**config.mk**
```make
export PLATFORM = ihp-sg13g2
export DESIGN_NAME = wr_status_flags
export DESIGN_NICKNAME = d
export VERILOG_FILES = /design/src/rtl/async_fifo_pkg.sv /design/src/rtl/gray2bin.sv /design/src/rtl/wr_status_flags.sv
export SDC_FILE = /design/constraint.sdc
export NUM_CORES = 1
export LEC_CHECK = 0
export BUFFER_PORTS_ARGS = -buffer_cell sg13g2_buf_2
export CORE_AREA = 24 24 87 90
export CTS_CLUSTER_SIZE = 4
export DETAILED_ROUTE_END_ITERATION = 16
export DIE_AREA = 0 0 111 114
export PLACE_DENSITY = 0.48
export RECOVER_POWER = 50
export SLEW_MARGIN = 20
export SYNTH_ARGS = -nofsm -noshare
export SYNTH_HDL_FRONTEND = slang
export SYNTH_SLANG_ARGS = --single-unit
export TNS_END_PERCENT = 20
```
**constraint.sdc**
```tcl
create_clock -name clk -period 2.2 [get_ports clk]
set_clock_uncertainty 0.1 [all_clocks]
set_input_delay 0.11 -clock clk [delete_from_list [all_inputs] [get_ports clk]]
set_output_delay 0.11 -clock clk [all_outputs]
set_load 0.02 [all_outputs]
```
**src/rtl/async_fifo_pkg.sv**
```systemverilog
// Shared async FIFO helpers: depth computation and default pointer geometry.
package async_fifo_pkg;

  localparam int unsigned DefPtrWidth = 2;

  // FIFO depth for a given number of address bits; pointers carry one extra wrap bit.
  function automatic int unsigned fifo_depth(input int unsigned ptr_width);
    return 32'd1 << ptr_width;
  endfunction

endpackage

```
**src/rtl/gray2bin.sv**
```systemverilog
// Combinational Gray-to-binary converter: each binary bit is the XOR of all Gray bits at or above it.
module gray2bin #(
  parameter int unsigned Width = 3
) (
  input  logic [Width-1:0] gray,
  output logic [Width-1:0] bin
);

  always_comb begin
    bin = '0;
    for (int unsigned i = 0; i < Width; i++) begin
      bin[i] = ^(gray >> i);
    end
  end

endmodule

```
**src/rtl/wr_status_flags.sv**
```systemverilog
// Write-domain full / almost-full / level generator with look-ahead on this cycle's accepted write.
// Optional overflow flag and saturating counter are built when WR_STATUS_OVERFLOW_EN is defined.
module wr_status_flags
  import async_fifo_pkg::*;
#(
  parameter int unsigned PtrWidth    = DefPtrWidth,
  parameter int unsigned OvfCntWidth = 8
) (
  input  logic                   clk,
  input  logic                   rst,
  input  logic [PtrWidth:0]      i_wr_bin_ptr,
  input  logic                   i_wr_en,
  input  logic [PtrWidth:0]      i_rd_gray_ptr_sync,
  input  logic [PtrWidth:0]      i_afull_thresh,
  input  logic                   i_ovf_clr,
  output logic                   o_full,
  output logic                   o_almost_full,
  output logic [PtrWidth:0]      o_wr_level,
  output logic                   o_overflow,
  output logic [OvfCntWidth-1:0] o_ovf_count
);

  localparam int unsigned PtrW  = PtrWidth + 1;
  localparam int unsigned Depth = fifo_depth(PtrWidth);

  logic [PtrW-1:0] rd_bin;
  logic [PtrW-1:0] wr_next;
  logic [PtrW-1:0] level_next;
  logic            push;

  gray2bin #(.Width(PtrW)) u_gray2bin (
    .gray (i_rd_gray_ptr_sync),
    .bin  (rd_bin)
  );

  // Look-ahead level: modular pointer difference after this cycle's push.
  always_comb begin
    push       = i_wr_en & ~o_full;
    wr_next    = i_wr_bin_ptr + PtrW'(push);
    level_next = wr_next - rd_bin;
  end

  always_ff @(posedge clk) begin
    if (rst) begin
      o_wr_level    <= '0;
      o_full        <= 1'b0;
      o_almost_full <= 1'b0;
    end else begin
      o_wr_level    <= level_next;
      o_full        <= (level_next == PtrW'(Depth));
      o_almost_full <= (level_next >= i_afull_thresh);
    end
  end

`ifdef WR_STATUS_OVERFLOW_EN
  logic ovf_evt;

  assign ovf_evt = i_wr_en & o_full;

  // Sticky flag and saturating count; a simultaneous event beats the clear.
  always_ff @(posedge clk) begin
    if (rst) begin
      o_overflow  <= 1'b0;
      o_ovf_count <= '0;
    end else begin
      if (ovf_evt) begin
        o_overflow <= 1'b1;
      end else if (i_ovf_clr) begin
        o_overflow <= 1'b0;
      end
      if (i_ovf_clr) begin
        o_ovf_count <= OvfCntWidth'(ovf_evt);
      end else if (ovf_evt && (o_ovf_count != {OvfCntWidth{1'b1}})) begin
        o_ovf_count <= o_ovf_count + OvfCntWidth'(1);
      end
    end
  end
`else
  logic unused_ovf_clr;

  assign unused_ovf_clr = i_ovf_clr;
  assign o_overflow     = 1'b0;
  assign o_ovf_count    = '0;
`endif

endmodule
```
* Word level (Yosys, flattened, before mapping)
Index checks and enable logic that the tools add are counted.
Operators by class: equality and inequality tests 1, bitwise logic cells 2, $add $sub $neg 2, magnitude comparators 1, reductions and logical operators 3, shift-type cells 0, mux-type cells 0, multipliers 0, divide/modulo/power cells 0
Operator list (number):
- $reduce_xor A3 Y1 | 3
- $add A3 B1 Y3 | 1
- $eq A3 B3 Y1 const B | 1
- $ge A3 B3 Y1 | 1
- $sub A3 B3 Y3 | 1
- $and A1 B1 Y1 | 1
- $not A1 Y1 | 1
Word-level totals: bits of input ports 13, memories kept 0, ROM bits 0, bits in latches 0, register bits after elaboration 5, bits in writable memories 0, output and inout bits 14

* Logic depth before layout (Yosys ltp)
Gate-level depths: netlist of the first run.
word-level depth 5, gate-level depth with buffers 8, mapped depth without buffers 7

* Cells and area by module
From an unflattened synthesis of the first run, not the netlist that was laid out.
Second synthesis, totals: cell total of the unflattened synthesis 63, area total of the unflattened synthesis 814.6 um^2
By module, submodules not included:
- wr_status_flags | area each 778.3 um^2, cells an instance 60, times used 1
- gray2bin | area each 36.3 um^2, cells an instance 3, times used 1

* Least setup slack after synthesis of the first run
Ideal clock, no wire load.
path type reg-to-reg, start reg o_full, end reg o_almost_full, period minus slack after synthesis 1.268 ns, arrival 1.043 ns, stages on the path, launching flop included 9, library setup time 0.125 ns, data required time 1.975 ns, path slack 0.932 ns, path buffers 1, path through dfrbpq_1 -> nand2b_1 -> buf_2 -> a21oi_1 -> nor4_1 -> or3_1 -> nand3_1 -> o21ai_1 -> a21oi_1
Between the ends: cells in the longest elaborated chain, start to end 5
Ends and longest elaborated chain:
- start, declared | line wr_status_flags.sv:16 | output logic o_full,
- start signal, assigned | line wr_status_flags.sv:50 | o_full <= (level_next == PtrW'(Depth));
- $not A1 Y1 | line wr_status_flags.sv:38 | push = i_wr_en & ~o_full;
- $and A1 B1 Y1 | line wr_status_flags.sv:38
- $add A3 B1 Y3 | line wr_status_flags.sv:39 | wr_next = i_wr_bin_ptr + PtrW'(push);
- $sub A3 B3 Y3 | line wr_status_flags.sv:40 | level_next = wr_next - rd_bin;
- $ge A3 B3 Y1 | line wr_status_flags.sv:51 | o_almost_full <= (level_next >= i_afull_thresh);
- end signal, assigned | line wr_status_flags.sv:51
- end, declared | line wr_status_flags.sv:17 | output logic o_almost_full,
No other way between the ends. A chain may end at the register's enable or synchronous reset.

* Worst setup path after layout of the first run
Ends and elaborated chain as after synthesis.

==> metrics.md, run 1 <==
| Metric | Value |
|---|---|
| Leak | 154 nW |
| Area leader, netlist | dfrbpq_1 |
| # H-tree levels | 1 |
| Core area | 3800 µm² |
| Worst min path class | in2reg |
| Final std cells w/o fill | between 100 and 150 |
| Post-Syn Instances | 100 |
| Headroom to the max-slew limit | about nine tenths |
| Top cells by count, synth | 12 x buf_1, 10 x a21oi_1, 9 x xnor2_1, 8 x nand3_1, 8 x nor2_1 |
| Max Root-Sink Buffers | 2 |
| Port bufs | 16 |
| CP max FO | 8 |
| Root Buffer | buf_2 |
| Routability cong. | 0.521 |
| Slew @ Worst Pin | between 0.2 and 0.3 ns |
| Num CTS Buffers | 3 |
| Cell area after layout | 1370 µm² |
| Dpl cell area | 1350 µm² |
| Reg area | 245 µm² |
| N_taps | 0 |
| CTS Sinks | 5 |
| Fin nets | 139 |
| Area delta synth->final | 17.4% |
| Pwr/cell area | 221 nW/µm² |
| Top post-synthesis cells by area | dfrbpq_1 21%, xnor2_1 11%, a21oi_1 7.8% |
| Fin crit period | 1.46 ns |
| Final Hold Viols | 0 |
| Width of the die | about 110 µm |
| Via count | 695 |
| Max IR drop VDD | 0.513 mV |
| Effective utilization at floorplan | 30.7% |
| CP arrival | 1.38 ns |
| Count leader, synth | buf_1 |
| TNS Setup | 0 ns |
| Drt total wl | ~2.8 mm |
| Number of iterations in the first detailed-routing pass | 4 |
| Hold buffers post-CTS | 0 |
| Initial antenna violation count | 0 |
| Std cell rows | 16 |
| CTS clk-pin slew, worst paths | 0.04 ns |
| Die area | 12,700 µm² |
| Placed cell count | 121 |
| Cts repair resizes | 0 |
| N_diodes | 0 |
| Area occupied by multi-input gates | 777 µm² |
| Sequential share of the synthesized area | 21.0% |
| Max cap viols | 0 |
| Post-CTS setup buffer count | 0 |
| Hpwl dp | 2.24 mm |
| GRT overflow | 0 |
| Critical Path End Type | register |
| RSZ-0062 raised after global routing | false |
| Synth warn | 1 |
| Worst-Skew Late Latency | 0.14 ns |
| Mapped Area | 1170 µm² |
| Wire per inst | 22.3 µm |
| Yosys top cell area share | about a fifth |
| First-pass GRT wire length | 4.44 mm |
| Crit share post-route | 66.4% |
| Status | finished, final reports clean |
| Starting DRT DRC Count | 40 |
| Worst Path Required | 2.12 ns |
| Final setup fails | 0 |
| Max-fanout violation count | 0 |
| TritonCTS clock tree | built |
| Largest net degree at the start of global routing | 9 |
| Fmax | 0.684 GHz |
| Post-synthesis cell type count | 26 |
| Share of layout cells above drive strength 1 | 13.6% |
| Worst setup path category | reg2reg |
| Worst hold slack | ~0.011 ns |
| Main synth FF type | dfrbpq_1 |
| Design Power | between 0.0003 and 0.0004 W |
| # IOs | 27 |
| Type of origin of the critical path | register |
| R2r setup slk | around 0.74 ns |
| Synth Register Bits | 5 |
| Vias in the first global route | about 720 |
| Final max-slew violation count | 0 |
| # DRC | 0 |
| Mean Syn Cell Area | 11.7 µm² |
| DR vias/cell | 5.56 |
| Antenna Nets Post-Route | 0 |
| Fill count | 269 |
| Die Ht | 114 µm |
| GRT Total Usage | 3.17% |
-- stage by stage --
stage,utilization [%],setup WS (ns)
floorplan,-,0.932
global placement,35.4,0.738
detailed placement,35.4,0.717
CTS,36.3,0.733
global route,36.1,0.602
finish,36.1,0.738
-- layout make-up --
type                    count  share of cell area, %
repair buffers             23                   13.8
clock buffers               3                   1.98
flip-flops and latches      5                   17.9
multi-input cells          74                   56.6
inverters                   5                   1.98
tie cells                  14                   7.41
clock inverters             1                  0.397
-- placed cells by master (no fill, tap or decap), drive strengths merged --
cell	count
nor2	8
a21oi	10
xor2	1
nand3	8
nand2	5
xnor2	9
buf	26
inv	6
a221oi	5
nand4	4
nor4	3
nand3b	1
o21ai	4
nand2b	2
nor3	5
mux2	1
dfrbpq	5
a22oi	2
tiehi	5
or3	1
and2	2
tielo	9
nor2b	3
-- routing by layer --
metal / GRT usage [%] / vias up / wire [µm]
Metal1: - / 386 / -
Metal2: 8.06 / 300 / 1430
Metal3: 5.03 / 9 / 1330
Metal4: 0 / 0 / 27
Metal5: 0 / - / 0
-- kinds of logic after synthesis --
logic type	count (synthesis)	share of synthesized area, %
simple gates	42	33.5
mux	1	1.55
buf+inv	19	11.3
compound gates	21	18.9
flops	5	21.0
xor+xnor	10	12.4
other cells	2	1.24
-- worst max-delay path, cell delays in order (launching register included) --
cell	delay, ns
dfrbpq_1	0.20
nand2b_1	0.16
buf_1	0.19
a21oi_1	0.10
nor4_1	0.15
or3_1	0.12
nand3_1	0.12
o21ai_1	0.11
a21oi_1	0.08
-- flip-flops by register name (all words and copies together) (netlist names) --
| name | count |
|---|---|
| o_almost_full | 1 |
| o_full | 1 |
| o_wr_level | 3 |
-- where the power goes --
group / total (W) / internal, W / switching, W
sequential: 0.000140 / 0.000138 / 0.00000198
clock: 0.0000508 / 0.0000281 / 0.0000226
combinational: 0.000113 / 0.0000420 / 0.0000706
total: 0.000304 / 0.000208 / 0.0000952
-- final timing paths --
| kind | start | endpoint | depth (start not counted) |
|---|---|---|---|
| hold reg to reg | o_full | o_wr_level[0] | 5 |
| setup reg to reg | o_full | o_almost_full | 8 |
| hold / removal | rst | o_wr_level[1] | 2 |
| setup / recovery | o_full | o_almost_full | 8 |
Note: power is estimated with default switching activity, not from simulation.
==> run 2, diff against run 1 <==
==> constraint.sdc (replaced) <==
create_clock -name clk -period 1.5 [get_ports clk]
set_clock_uncertainty 0.1 [all_clocks]
set_input_delay 0.075 -clock clk [delete_from_list [all_inputs] [get_ports clk]]
set_output_delay 0.075 -clock clk [all_outputs]
set_load 0.02 [all_outputs]
==> run 2 against run 1 <==
Net effect:
- flip-flop and latch count unchanged
- core utilization rose by 1.6 points
- critical path depth unchanged
- critical path type unchanged
- largest cell class unchanged
==> metrics.md, run 2 (synthesis results as in run 1) <==
| Metric | Value |
|---|---|
| Routability cong. | 0.521 (about the same) |
| Wire per inst | 22.3 µm (+0.18%) |
| Effective utilization at floorplan | 30.7% (unchanged) |
| Die area | 12,700 µm² (unchanged) |
| Antenna Nets Post-Route | 0 (unchanged) |
| Final std cells w/o fill | 131 (+4.8%) |
| Max FFs per register | 3 (unchanged) |
| Worst setup path category | reg2reg |
| Fmax | 0.749 GHz (+9.5%) |
| Largest registers | o_wr_level (3), o_almost_full (1), o_full (1) |
| First-pass GRT wire length | 4.62 mm (+4.2%) |
| CP max FO | 8 (unchanged) |
| N_diodes | 0 (unchanged) |
| N_taps | 0 (unchanged) |
| Final worst slack | 0.164 ns (-0.574 ns) |
| Critical Path, Cell by Cell | nand2b_2, buf_1, a21oi_1, nor4_1, or3_1, nand3_1, o21ai_1, a21oi_1 |
| Fill count | 276 (+2.6%) |
| TritonCTS clock tree | built |
| Placed cell count | 126 (+4.1%) |
| Width of the die | 111 µm (unchanged) |
| Worst-Skew Late Latency | 0.14 ns (about the same) |
| TNS Setup | 0 ns (unchanged) |
| CP max stage delay | 0.21 ns (about the same) |
| Reg area | 245 µm² (unchanged) |
| Largest net degree at the start of global routing | 9 (unchanged) |
| Most frequent cells in the layout | 16 x buf_2, 15 x buf_1, 10 x a21oi_1, 9 x xnor2_1, 9 x tielo |
| Number of iterations in the first detailed-routing pass | 4 (unchanged) |
| Design Power | 0.000455 W (+50%) |
| Final setup fails | 0 (unchanged) |
| Num CTS Buffers | 3 (unchanged) |
| Setup slack at placement | 0.103 ns (-0.614 ns) |
| Final Hold Viols | 0 (unchanged) |
| CP arrival | 1.26 ns (-0.12 ns) |
| # IOs | 27 (unchanged) |
| CTS clk-pin slew, worst paths | 0.04 ns (about the same) |
| Headroom to the max-slew limit | 87.4% (-0.99 points) |
| Largest register by flop count | o_wr_level |
| Most common cell after layout, fill and taps aside | buf_2 |
| Slowest-stage cell, CP | dfrbpq_1 |
| Worst min path class | in2reg |
| Post-CTS setup buffer count | 0 (unchanged) |
| Worst hold slack | 0.0362 ns (+0.0257 ns) |
| Root Buffer | buf_2 |
| Pwr/cell area | 318 nW/µm² (+44%) |
| Vias in the first global route | 756 (+4.7%) |
| Port bufs | 16 (unchanged) |
| Via count | 748 (+7.6%) |
| Status | finished, final reports clean |
| Drt total wl | 2.92 mm (+5.0%) |
| Hpwl dp | 2.45 mm (+9.0%) |
| Std cell rows | 16 (unchanged) |
| Final max-slew violation count | 0 (unchanged) |
| GRT overflow | 0 (unchanged) |
| Worst Path Required | 1.42 ns (-0.70 ns) |
| DR vias/cell | 5.71 (+2.7%) |
| Reg2Reg Depth | 8 (unchanged) |
| Fin nets | 145 (+4.3%) |
| Starting DRT DRC Count | 25 (-38%) |
| Core area | 3800 µm² (unchanged) |
| Share of layout cells above drive strength 1 | 14.5% (+0.90 points) |
| Max IR drop VDD | 0.536 mV (+4.4%) |
| Max-fanout violation count | 0 (unchanged) |
| GRT Total Usage | 3.34% (+0.16 points) |
| Die Ht | 114 µm (unchanged) |
| Fin crit period | 1.34 ns (-0.126 ns) |
| RSZ-0062 raised after global routing | false |
| Critical Path End Type | register |
| Type of origin of the critical path | register |
| Area occupied by multi-input gates | 782 µm² (+0.70%) |
| Most frequent cell on the critical path | a21oi_1 |
| WHS Path Cells | 4 (+2) |
| Area delta synth->final | 22.5% |
| Crit share post-route | 89.0% (+23 points) |
| Initial antenna violation count | 0 (unchanged) |
| Max Root-Sink Buffers | 2 (unchanged) |
| Leak | 149 nW (-3.4%) |
| Slew @ Worst Pin | 0.315 ns (+0.0248 ns) |
| CTS Sinks | 5 (unchanged) |
| # DRC | 0 (unchanged) |
| Max cap viols | 0 (unchanged) |
| # H-tree levels | 1 (unchanged) |
[run 2: final cells by class]
class | count | share of cell area, %
Multi-Input combinational cell | 74 | 54.6
Tie cell | 14 | 7.10
Clock buffer | 3 | 1.90
Clock inverter | 1 | 0.380
Inverter | 5 | 1.90
Sequential cell | 5 | 17.1
Timing Repair Buffer | 29 | 17.0
[run 2: worst max-delay path: cells and delay by family (launching register included)]
kind,cells,cell delay (ns)
DFF,1,0.21
and+or+nand+nor,4,0.52
buffers and inverters,1,0.12
AOI/OAI and AO/OA,3,0.27
[run 2: what timing repair did]
item	4_1_cts	5_1_grt
gates resized for setup	0	1
setup endpoints to repair	0	2
endpoints found under the hold margin	4	0
hold buffers	1	0
[run 2: final timing paths]
path / from / to / slack [ns]
hold reg to reg: o_full / o_wr_level[2] / 0.53
hold / removal: i_afull_thresh[2] / o_almost_full / 0.04
setup / recovery: o_full / o_almost_full / 0.16
setup reg to reg: o_full / o_almost_full / 0.16
[run 2: metal layers]
layer / track usage, % / wire length (µm)
Metal2: 8.45 / 1520
Metal3: 5.31 / 1370
Metal4: 0 / 32
Metal5: 0 / 0
[run 2: power breakdown]
group / internal [W] / switching (W)
clock: 0.0000412 / 0.0000335
sequential: 0.000203 / 0.00000310
combinational: 0.0000676 / 0.000107
[run 2: metrics by stage]
stage / instance area, µm² / utilization (%)
after global routing: 1430 / 37.6
after CTS: 1430 / 37.7
after detailed placement: 1380 / 36.4
final: 1430 / 37.6
after floorplan: 1260 / -
after global placement: 1380 / 36.4
==> run 3, diff against run 2 <==
--- a/config.mk
+++ b/config.mk
@@ -10,6 +10,7 @@
 export CTS_CLUSTER_SIZE = 4
 export DETAILED_ROUTE_END_ITERATION = 16
 export DIE_AREA = 0 0 111 114
+export GPL_ROUTABILITY_DRIVEN = 1
 export PLACE_DENSITY = 0.48
 export RECOVER_POWER = 50
 export SLEW_MARGIN = 20
==> constraint.sdc (replaced) <==
create_clock -name clk -period 1.55 [get_ports clk]
set_clock_uncertainty 0.1 [all_clocks]
set_input_delay 0.0775 -clock clk [delete_from_list [all_inputs] [get_ports clk]]
set_output_delay 0.0775 -clock clk [all_outputs]
set_load 0.02 [all_outputs]
==> run 3 against run 2 <==
Net effect:
- register-to-register slack better by 0.02 ns
- sequential share of layout area down 0.065 points
- design area up 0.38%
- clock-buffer cell count unchanged
- die area unchanged
- combinational power down 2%
- highest routed layer unchanged
- sequential power down 3%
- first-iteration DRC count rose to 3.2 times the previous value
- critical path depth unchanged
- worst setup slack better by 0.020 ns
- total power down 3.0%
- flip-flop and latch count unchanged
==> metrics.md, run 3 (synthesis results as in run 1) <==
| Metric | Value |
|---|---|
| DR vias/cell | 5.37 (-6.0%) |
| Max IR drop VDD | 0.614 mV (+15%) |
| Reg area | 245 µm² (unchanged) |
| Metal4 routed WL | 8 µm (-75%) |
| Drt total wl | 2.78 mm (-4.9%) |
| Port bufs | 16 (unchanged) |
| Hpwl dp | 2.31 mm (-5.5%) |
| Pwr/cell area | 307 nW/µm² (-3.4%) |
| Status | finished, final reports clean |
| Final worst slack | 0.185 ns (+0.0201 ns) |
| Type of origin of the critical path | register |
| Fill count | 280 (+1.4%) |
| GRT overflow | 0 (unchanged) |
| CP max stage delay | 0.20 ns (about the same) |
| Most common cell after layout, fill and taps aside | buf_1 |
| Wire per inst | 21.4 µm (-4.2%) |
| Max cap viols | 0 (unchanged) |
| Width of the die | 111 µm (unchanged) |
| Slew @ Worst Pin | 0.368 ns (+0.0528 ns) |
| Die Ht | 114 µm (unchanged) |
| Routability cong. | 0.521 (unchanged) |
| Initial antenna violation count | 0 (unchanged) |
| Final std cells w/o fill | 130 (-0.76%) |
| Cell area after layout | 1440 µm² (+0.38%) |
| Design Power | 0.000442 W (-3.0%) |
| Critical Path End Type | register |
| Most frequent cell on the critical path | a21oi_1 |
| Antenna Nets Post-Route | 0 (unchanged) |
| CP arrival | 1.29 ns (+0.03 ns) |
| # DRC | 0 (unchanged) |
| Final Hold Viols | 0 (unchanged) |
| Leak | 147 nW (-0.85%) |
| CTS clk-pin slew, worst paths | 0.04 ns (about the same) |
| Die area | 12,700 µm² (unchanged) |
| Final setup fails | 0 (unchanged) |
| # H-tree levels | 1 (unchanged) |
| CP max FO | 8 (unchanged) |
| Final max-slew violation count | 0 (unchanged) |
| Via count | 698 (-6.7%) |
| Largest net degree at the start of global routing | 9 (unchanged) |
| Worst-Skew Late Latency | 0.14 ns (about the same) |
| Largest register by flop count | o_wr_level |
| Root Buffer | buf_2 |
| Share of layout cells above drive strength 1 | 13.8% (-0.66 points) |
| Max Root-Sink Buffers | 2 (unchanged) |
| TritonCTS clock tree | built |
| Placed cell count | 125 (-0.79%) |
| GRT Total Usage | 3.27% (-0.066 points) |
| Headroom to the max-slew limit | 85.3% (-2.1 points) |
| Effective utilization at floorplan | 30.7% (unchanged) |
| Fin nets | 144 (-0.69%) |
| Post-CTS setup buffer count | 0 (unchanged) |
| Area occupied by multi-input gates | 782 µm² (unchanged) |
| Worst setup path category | reg2reg |
| RSZ-0062 raised after global routing | false |
| N_diodes | 0 (unchanged) |
| Slowest-stage cell, CP | dfrbpq_1 |
| TNS Setup | 0 ns (unchanged) |
| Fin crit period | 1.37 ns (+0.0299 ns) |
| Wl on Metal2 | 1.48 mm (-2.9%) |
| First-pass GRT wire length | 4.55 mm (-1.6%) |
| Setup slack at placement | 0.106 ns (+0.00285 ns) |
| N_taps | 0 (unchanged) |
| Largest registers | o_wr_level (3), o_almost_full (1), o_full (1) |
| Max-fanout violation count | 0 (unchanged) |
| Critical Path, Cell by Cell | nand2b_2, buf_1, a21oi_1, nor4_1, or3_1, nand3_1, o21ai_1, a21oi_1 |
| CTS Sinks | 5 (unchanged) |
| Fmax | 0.732 GHz (-2.2%) |
| Std cell rows | 16 (unchanged) |
| Core area | 3800 µm² (unchanged) |
| Starting DRT DRC Count | 79 (+220%) |
| Worst Path Required | 1.47 ns (+0.05 ns) |
| Area delta synth->final | 23.0% |
| Number of iterations in the first detailed-routing pass | 4 (unchanged) |
| Dpl cell area | 1390 µm² (+0.52%) |
| # IOs | 27 (unchanged) |
| Crit share post-route | 88.1% (-0.94 points) |
| Num CTS Buffers | 3 (unchanged) |
| DR WL Metal3 | 1.29 mm (-5.5%) |
| Most frequent cells in the layout | 15 x buf_1, 14 x buf_2, 10 x a21oi_1, 9 x xnor2_1, 9 x tielo |
| Vias in the first global route | 726 (-4.0%) |
| Max FFs per register | 3 (unchanged) |
| Worst min path class | in2reg |
==> run 3: cell types whose count changed in the layout (fill, tap and decap cells not counted) <==
| cell | before | now |
|---|---|---|
| buf_2 | 16 | 14 |
| buf_8 | 0 | 1 |
==> run 3: layout make-up <==
| cell class | instances | area share [%] |
|---|---|---|
| clock buffers | 3 | 1.89 |
| clock inverters | 1 | 0.379 |
| inverters | 5 | 1.89 |
| multi-input cells | 74 | 54.4 |
| flip-flops and latches | 5 | 17.0 |
| tie cells | 14 | 7.07 |
| repair buffers | 28 | 17.3 |
==> run 3: path summary, 6_finish.rpt <==
check	start	to	slack [ns]	cells after the start
setup reg to reg	o_full	o_almost_full	0.18	8
hold / removal	i_afull_thresh[2]	o_almost_full	0.04	4
setup / recovery	o_full	o_almost_full	0.18	8
hold reg to reg	o_full	o_wr_level[0]	0.53	5
==> run 3: what timing repair did <==
action / CTS / global route
endpoints found under the hold margin: 4 / 0
setup endpoints to repair: 0 / 1
resized for setup: 0 / 1
hold buffers: 1 / 0
==> run 3: through the flow <==
stage               hold WS (ns)  util [%]
global route              0.0564      37.8
floorplan                 0.0302         -
finish                    0.0375      37.8
detailed placement         0.124      36.6
global placement           0.127      36.6
CTS                       0.0392      37.9
==> run 3: layer usage <==
layer   part of all wire [%]  GRT usage, %
Metal2                    53          8.41
Metal3                    47          5.12
Metal4                  0.29             0
Metal5                     0             0
==> run 3: power by group <==
part | total [W] | switching (W) | internal (W)
logic | 0.000170 | 0.000102 | 0.0000682
clock network | 0.0000720 | 0.0000321 | 0.0000398
registers | 0.000199 | 0.00000284 | 0.000196
==> run 3: worst max-delay path, delay by kind of cell (launching register included) <==
family | cells | cell delay (ns)
AOI/OAI and AO/OA | 3 | 0.27
DFF | 1 | 0.20
and+or+nand+nor | 4 | 0.55
buffers and inverters | 1 | 0.13
